$ cat src/rtl/sdf_butterfly_stage_if.sv
// rtl/sdf_butterfly_stage_if.sv - sample stream, shifter and output bundle of an R2SDF butterfly stage
interface sdf_butterfly_stage_if #(
    parameter int DATA_WIDTH = 16,
    parameter int DELAY      = 8
);
    logic                         in_valid;
    logic [DATA_WIDTH-1:0]        data_in_r;
    logic [DATA_WIDTH-1:0]        data_in_i;
    logic [DATA_WIDTH-1:0]        from_mem_r;
    logic [DATA_WIDTH-1:0]        from_mem_i;
    logic [DATA_WIDTH-1:0]        to_mem_r;
    logic [DATA_WIDTH-1:0]        to_mem_i;
    logic [DATA_WIDTH-1:0]        data_out_r;
    logic [DATA_WIDTH-1:0]        data_out_i;
    logic                         out_valid;
    logic                         out_is_diff;
    logic [$clog2(DELAY)-1:0]     tw_idx;

    // Environment side: sample source, shifter model and output sink
    modport master (
        output in_valid, data_in_r, data_in_i, from_mem_r, from_mem_i,
        input  to_mem_r, to_mem_i, data_out_r, data_out_i, out_valid, out_is_diff, tw_idx
    );

    // Butterfly stage side
    modport slave (
        input  in_valid, data_in_r, data_in_i, from_mem_r, from_mem_i,
        output to_mem_r, to_mem_i, data_out_r, data_out_i, out_valid, out_is_diff, tw_idx
    );
endinterface

$ cat src/rtl/sdf_butterfly_stage.sv
// rtl/sdf_butterfly_stage.sv - radix-2 single-path delay-feedback butterfly stage
module sdf_butterfly_stage #(
    parameter int DATA_WIDTH = 16,
    parameter int DELAY      = 8
) (
    input  logic                 clk,
    input  logic                 rst,
    sdf_butterfly_stage_if.slave bus
);
    localparam int CNT_W = $clog2(2 * DELAY);
    localparam int TW_W  = $clog2(DELAY);
    localparam logic [CNT_W-1:0] LAST_FILL = CNT_W'(DELAY - 1);
    localparam logic [CNT_W-1:0] LAST_CNT  = CNT_W'(2 * DELAY - 1);

    typedef enum logic [1:0] {
        S_IDLE,
        S_FILL,
        S_BFLY,
        S_FLUSH
    } state_t;

    state_t                 state;
    logic [CNT_W-1:0]       cnt;        // phase of the sample expected this cycle, or flush step
    logic                   have_prev;  // shifter holds differences of a completed frame

    logic                   out_valid_q;
    logic                   out_is_diff_q;
    logic [TW_W-1:0]        tw_idx_q;
    logic [DATA_WIDTH-1:0]  data_out_r_q;
    logic [DATA_WIDTH-1:0]  data_out_i_q;

    logic signed [DATA_WIDTH:0] a_r, a_i, b_r, b_i;
    logic signed [DATA_WIDTH:0] sum_r, sum_i, dif_r, dif_i;
    logic [DATA_WIDTH-1:0]      sum_half_r, sum_half_i, dif_half_r, dif_half_i;

    logic                   emit;
    logic                   emit_diff;
    logic [TW_W-1:0]        emit_tw;
    logic [DATA_WIDTH-1:0]  emit_r, emit_i;
    logic [DATA_WIDTH-1:0]  mem_r, mem_i;

    // Butterfly arithmetic one bit wider than the samples, then halved with floor
    always_comb begin
        a_r        = {bus.from_mem_r[DATA_WIDTH-1], bus.from_mem_r};
        a_i        = {bus.from_mem_i[DATA_WIDTH-1], bus.from_mem_i};
        b_r        = {bus.data_in_r[DATA_WIDTH-1], bus.data_in_r};
        b_i        = {bus.data_in_i[DATA_WIDTH-1], bus.data_in_i};
        sum_r      = a_r + b_r;
        sum_i      = a_i + b_i;
        dif_r      = a_r - b_r;
        dif_i      = a_i - b_i;
        sum_half_r = DATA_WIDTH'(sum_r >>> 1);
        sum_half_i = DATA_WIDTH'(sum_i >>> 1);
        dif_half_r = DATA_WIDTH'(dif_r >>> 1);
        dif_half_i = DATA_WIDTH'(dif_i >>> 1);
    end

    // Per-phase routing of the shifter input and of the next output sample
    always_comb begin
        emit      = 1'b0;
        emit_diff = 1'b0;
        emit_tw   = '0;
        emit_r    = '0;
        emit_i    = '0;
        mem_r     = '0;
        mem_i     = '0;
        unique case (state)
            S_IDLE: begin
                // A sample arriving while idle is phase 0 of a new frame
                if (bus.in_valid) begin
                    mem_r = bus.data_in_r;
                    mem_i = bus.data_in_i;
                end
            end
            S_FILL: begin
                if (bus.in_valid) begin
                    mem_r = bus.data_in_r;
                    mem_i = bus.data_in_i;
                end
                // Phase 0 without a sample after a full frame is the first flush step
                if ((bus.in_valid && have_prev) || (!bus.in_valid && cnt == '0)) begin
                    emit      = 1'b1;
                    emit_diff = 1'b1;
                    emit_tw   = cnt[TW_W-1:0];
                    emit_r    = bus.from_mem_r;
                    emit_i    = bus.from_mem_i;
                end
            end
            S_BFLY: begin
                if (bus.in_valid) begin
                    mem_r  = dif_half_r;
                    mem_i  = dif_half_i;
                    emit   = 1'b1;
                    emit_r = sum_half_r;
                    emit_i = sum_half_i;
                end
            end
            S_FLUSH: begin
                emit      = 1'b1;
                emit_diff = 1'b1;
                emit_tw   = cnt[TW_W-1:0];
                emit_r    = bus.from_mem_r;
                emit_i    = bus.from_mem_i;
            end
            default: ;
        endcase
    end

    // Phase sequencing and registered outputs
    always_ff @(posedge clk or negedge rst) begin
        if (!rst) begin
            state         <= S_IDLE;
            cnt           <= '0;
            have_prev     <= 1'b0;
            out_valid_q   <= 1'b0;
            out_is_diff_q <= 1'b0;
            tw_idx_q      <= '0;
            data_out_r_q  <= '0;
            data_out_i_q  <= '0;
        end else begin
            out_valid_q   <= emit;
            out_is_diff_q <= emit_diff;
            tw_idx_q      <= emit_tw;
            data_out_r_q  <= emit_r;
            data_out_i_q  <= emit_i;
            unique case (state)
                S_IDLE: begin
                    if (bus.in_valid) begin
                        state     <= (LAST_FILL == '0) ? S_BFLY : S_FILL;
                        cnt       <= CNT_W'(1);
                        have_prev <= 1'b0;
                    end
                end
                S_FILL: begin
                    if (bus.in_valid) begin
                        cnt <= cnt + 1'b1;
                        if (cnt == LAST_FILL) begin
                            state <= S_BFLY;
                        end
                    end else if (cnt == '0) begin
                        state <= S_FLUSH;
                        cnt   <= CNT_W'(1);
                    end else begin
                        // Gap inside a frame: drop the frame and anything still pending
                        state     <= S_IDLE;
                        cnt       <= '0;
                        have_prev <= 1'b0;
                    end
                end
                S_BFLY: begin
                    if (bus.in_valid) begin
                        if (cnt == LAST_CNT) begin
                            state     <= S_FILL;
                            cnt       <= '0;
                            have_prev <= 1'b1;
                        end else begin
                            cnt <= cnt + 1'b1;
                        end
                    end else begin
                        state     <= S_IDLE;
                        cnt       <= '0;
                        have_prev <= 1'b0;
                    end
                end
                S_FLUSH: begin
                    if (cnt == LAST_FILL) begin
                        state     <= S_IDLE;
                        cnt       <= '0;
                        have_prev <= 1'b0;
                    end else begin
                        cnt <= cnt + 1'b1;
                    end
                end
                default: begin
                    state <= S_IDLE;
                    cnt   <= '0;
                end
            endcase
        end
    end

    assign bus.to_mem_r    = rst ? mem_r : '0;
    assign bus.to_mem_i    = rst ? mem_i : '0;
    assign bus.out_valid   = out_valid_q;
    assign bus.out_is_diff = out_is_diff_q;
    assign bus.tw_idx      = tw_idx_q;
    assign bus.data_out_r  = data_out_r_q;
    assign bus.data_out_i  = data_out_i_q;
endmodule

$ cat src/flat_wrapper.sv
// flat-port wrapper written by rule: the top's interface ports become plain ports
module sdf_butterfly_stage_flat 
#(
    parameter int DATA_WIDTH = 16,
    parameter int DELAY      = 8
)
  (clk, rst, bus_in_valid, bus_data_in_r, bus_data_in_i, bus_from_mem_r, bus_from_mem_i, bus_to_mem_r, bus_to_mem_i, bus_data_out_r, bus_data_out_i, bus_out_valid, bus_out_is_diff, bus_tw_idx);
  sdf_butterfly_stage_if #(.DATA_WIDTH(DATA_WIDTH), .DELAY(DELAY)) bus_i ();
  input  logic clk;
  input  logic rst;
  input wire logic [$bits(bus_i.in_valid)-1:0] bus_in_valid;
  input wire logic [$bits(bus_i.data_in_r)-1:0] bus_data_in_r;
  input wire logic [$bits(bus_i.data_in_i)-1:0] bus_data_in_i;
  input wire logic [$bits(bus_i.from_mem_r)-1:0] bus_from_mem_r;
  input wire logic [$bits(bus_i.from_mem_i)-1:0] bus_from_mem_i;
  output wire logic [$bits(bus_i.to_mem_r)-1:0] bus_to_mem_r;
  output wire logic [$bits(bus_i.to_mem_i)-1:0] bus_to_mem_i;
  output wire logic [$bits(bus_i.data_out_r)-1:0] bus_data_out_r;
  output wire logic [$bits(bus_i.data_out_i)-1:0] bus_data_out_i;
  output wire logic [$bits(bus_i.out_valid)-1:0] bus_out_valid;
  output wire logic [$bits(bus_i.out_is_diff)-1:0] bus_out_is_diff;
  output wire logic [$bits(bus_i.tw_idx)-1:0] bus_tw_idx;
  assign bus_i.in_valid = bus_in_valid;
  assign bus_i.data_in_r = bus_data_in_r;
  assign bus_i.data_in_i = bus_data_in_i;
  assign bus_i.from_mem_r = bus_from_mem_r;
  assign bus_i.from_mem_i = bus_from_mem_i;
  assign bus_to_mem_r = bus_i.to_mem_r;
  assign bus_to_mem_i = bus_i.to_mem_i;
  assign bus_data_out_r = bus_i.data_out_r;
  assign bus_data_out_i = bus_i.data_out_i;
  assign bus_out_valid = bus_i.out_valid;
  assign bus_out_is_diff = bus_i.out_is_diff;
  assign bus_tw_idx = bus_i.tw_idx;
  sdf_butterfly_stage #(.DATA_WIDTH(DATA_WIDTH), .DELAY(DELAY)) u_core (.clk(clk), .rst(rst), .bus(bus_i));
endmodule
$ cat config.mk
export PLATFORM = asap7
export DESIGN_NAME = sdf_butterfly_stage_flat
export DESIGN_NICKNAME = d
export VERILOG_FILES = /design/src/rtl/sdf_butterfly_stage_if.sv /design/src/rtl/sdf_butterfly_stage.sv /design/src/flat_wrapper.sv
export SDC_FILE = /design/constraint.sdc
export NUM_CORES = 1
export LEC_CHECK = 0
export BUFFER_PORTS_ARGS = -buffer_cell BUFx2_ASAP7_75t_R
export CAP_MARGIN = 30
export CORE_MARGIN = 1
export CORE_UTILIZATION = 57
export CORNER = BC
export CTS_CLUSTER_DIAMETER = 8
export DETAILED_ROUTE_END_ITERATION = 16
export PLACE_DENSITY_LB_ADDON = 0.1
export SKIP_LAST_GASP = 1
export SLEW_MARGIN = 20
export SYNTH_ARGS = -nofsm -noshare
export SYNTH_HDL_FRONTEND = slang
export SYNTH_SLANG_ARGS = --single-unit
$ cat constraint.sdc
# times in ps, capacitances in fF
create_clock -name clk -period 299 [get_ports clk]
set_clock_uncertainty 5 [all_clocks]
set_input_delay 14.95 -clock clk [delete_from_list [all_inputs] [get_ports clk]]
set_output_delay 14.95 -clock clk [all_outputs]
set_load 10 [all_outputs]
==> results.ini <==
[run_status]
status=complete, no violations

[cts]
cts_tree=built
cts_root_buf=BUFx4
cts.sinks=44
clk_latency_ps=47
path_clk_slew_ps=21
clk_path_buf_depth=2
cts_resized=0
postCtsSetupBuffers=0
cts_made_buffers=5
hold_buffers=66
h-tree-depth=2

[cells_and_area]
fillers=837
fin_util_pct=68.9
seq_area_um2=16.7
antenna_cells=0
area_growth_syn_to_layout_pct=19.6
multi_input_comb_area_um2=60.1
drive_gt1_share_pct=51.7
final_cell_area_um2=102
final_nets=989

[critical_path]
path_delay_family=compound AO/OA/AOI/OAI gates
cpMostUsedCell=BUFx2
required_ps=279
startpoint=bus_from_mem_r[4]
cp_data_arrival_time_ps=261
cp_max_fo=7
start_kind=primary input
rr_endpoint=u_core.bus.data_out_r[0]$_DFF_PN0_
critical_path_depth=11
slowest_stage=XNOR2x2
path_class=primary input to output pin
r2r_setup_slack_ps=59
worstPathCellList=BUFx2, BUFx2, XNOR2x2, AND2x2, OA31x2, OA211x2, AOI21x1, XNOR2x2, AO32x1, AND2x2, BUFx2
cp-endpoint=bus_to_mem_r[10]
r2r_start=u_core.cnt[0]$_DFFE_PN0P_
r2r_cells=7
worst-path-buf-inv=3
cpPeakStageDelay_ps=36
crit_path_end_kind=output pin

[floorplanning]
design.core.area_um2=148
die_h_um=14.2
rows=45
io_pins=136
die_w_um=14.2
die_area_um2=203
start_util_pct=57.6

[sta]
period_minus_slack_ps=281
slew_violations=0
hold_viol_final=0
fin_hold_ws_ps=2.37
period_share_pct=94.0
rsz0062_at_grt=no
slew_headroom_pct=72.8
tns_ps=0
finalSetupViolations=0
worst_pin_slew_ps=87.0
fmax_mhz=3560

[power]
fin_total_pwr_mw=1.88
p_per_area_mw_per_mm2=18400
ir_drop_mv=4.10
p_leak_nw=62.3

[synth]
async_flop_share_pct=100
syn-instance-count=714
synth_area_per_cell_um2=0.120
syn_area_um2=85.4
seq_area_frac_synth_pct=19.5
synth_ff_type=DFFASRHQNx1
synth_cell_type_count=41
ys_warn_count=1
ys_ff_latch=44

[grt]
grt_pass1_vias=6911
grt_max_degree=43
grt_overflow=0
grtUsageTotal_pct=12.2
grt_pass1_wl_um=3200

[placed_design]
io_buffers=135
place.gp.congestion=0.583
place_hpwl_um=1530
postPlaceCellArea_um2=96.6

[drt]
via_count=7408
viasPerCell=7.31
wl_m3_um=1010
routedWlPerCell_um=2.00
drc=0
drtIter0Drc=165
drt_wl_total_um=2020
m4_length_um=241
antenna_left=0
wl_m2_um=699
drt-pass1-iter-count=4

[worst_hold_path]
hold_class=primary input to register

[job]
drv_cap=0

sequential cells by signal (all words and copies together), names as in the netlist:
name and flops:
u_core.bus.data_out_r 16, u_core.cnt 4, u_core.have_prev 1, u_core.state 2, u_core.bus.tw_idx 3, u_core.bus.out_valid 1, u_core.bus.out_is_diff 1, u_core.bus.data_out_i 16
Yosys cell counts (2+ instances only):
library cell / number / area [µm²]
OAI21x1: 10 / 1.17
BUFx4f: 2 / 0.233
AO211x2: 3 / 0.700
XNOR2x2: 60 / 9.62
DFFASRHQNx1: 44 / 16.7
XOR2x2: 19 / 3.05
AO221x1: 4 / 0.583
OR2x2: 13 / 1.14
XNOR2x1: 6 / 1.05
NOR2x1: 20 / 1.75
NAND2x1: 28 / 2.45
OA22x2: 3 / 0.437
BUFx3: 2 / 0.175
OR3x1: 16 / 1.40
BUFx2: 47 / 3.43
AO222x2: 2 / 0.350
OA31x2: 3 / 0.656
XOR2x1: 2 / 0.350
AO31x2: 8 / 1.87
OR4x1: 3 / 0.306
OA222x2: 2 / 0.350
BUFx6f: 2 / 0.292
AND5x1: 2 / 0.233
AO21x1: 58 / 5.07
OA211x2: 9 / 1.05
AND3x1: 14 / 1.22
AND2x2: 61 / 5.34
OA21x2: 24 / 2.45
AO21x2: 2 / 0.204
INVx1: 103 / 4.51
AND4x1: 5 / 0.510
AO32x1: 67 / 7.81
MAJx2: 47 / 6.17
AO22x1: 3 / 0.394
AOI21x1: 14 / 1.63
worst min path at each step:
stage                                  from                                 end  cells after the start
final                     bus_from_mem_r[8]  u_core.bus.data_out_r[8]$_DFF_PN0_                      3
after global routing      bus_from_mem_i[6]  u_core.bus.data_out_i[6]$_DFF_PN0_                      4
after CTS                 bus_from_mem_r[7]  u_core.bus.data_out_r[7]$_DFF_PN0_                      3
after detailed placement                rst    u_core.bus.out_is_diff$_DFF_PN0_                      1
after global placement                  rst      u_core.bus.tw_idx[1]$_DFF_PN0_                      1
after floorplan                         rst  u_core.bus.data_out_i[0]$_DFF_PN0_                      0
through the flow:
| stage | std cells | worst slack, ps |
|---|---|---|
| after detailed placement | 939 | 30.6 |
| final | 1013 | 17.8 |
| after floorplan | 757 | 52.2 |
| after global routing | 1013 | 11.0 |
| after CTS | 1013 | 18.6 |
| after global placement | 939 | 32.5 |
power by group:
group	total [mW]	switching (mW)	internal [mW]
Combinational	1.37	0.840	0.529
Clock	0.138	0.0902	0.0473
Sequential	0.375	0.0396	0.335
worst register-to-register path, delay by kind of cell, from the launching register on:
family | cells | stage delay [ps]
compound gates | 3 | 74
flops | 1 | 56
buf+inv | 2 | 48
simple gates | 2 | 46
layer usage:
layer / vias to the layer above / part of all wire (%) / track usage, %
M7: - / 0 / 0
M6: 0 / 0 / 0
M5: 0 / 3.7 / 3.04
M4: 84 / 12 / 3.59
M3: 529 / 50 / 25.1
M2: 3944 / 35 / 27.3
M1: 2851 / - / -
cell type report:
type | count | area share, %
clock buffers | 5 | 0.500
clock inverters | 3 | 0.257
flip-flops and latches | 44 | 16.3
well taps | 90 | 2.57
repair buffers | 211 | 15.3
tie cells | 44 | 1.88
inverters | 103 | 4.41
multi-input cells | 513 | 58.8
logic make-up after synthesis:
| group | count (synthesis) | synth area share, % |
|---|---|---|
| xor+xnor | 87 | 16.5 |
| other cells | 1 | 0.0512 |
| flops | 44 | 19.5 |
| buf+inv | 156 | 10.1 |
| simple gates | 162 | 16.8 |
| fa+ha+maj | 47 | 7.22 |
| compound gates | 217 | 29.8 |
cells in the final DEF (no fill, tap or decap), types with 14 or more instances in the layout:
cell type and count:
BUFx2 201, INVx1 103, AO32x1 67, AND2x2 61, XNOR2x2 60, AO21x1 58, MAJx2 47, DFFASRHQNx1 44
TIEHIx1 44, NAND2x1 28, OA21x2 24, NOR2x1 20, XOR2x2 19, OR3x1 16, AND3x1 14, AOI21x1 14
Power figures use the tool's default switching activity.
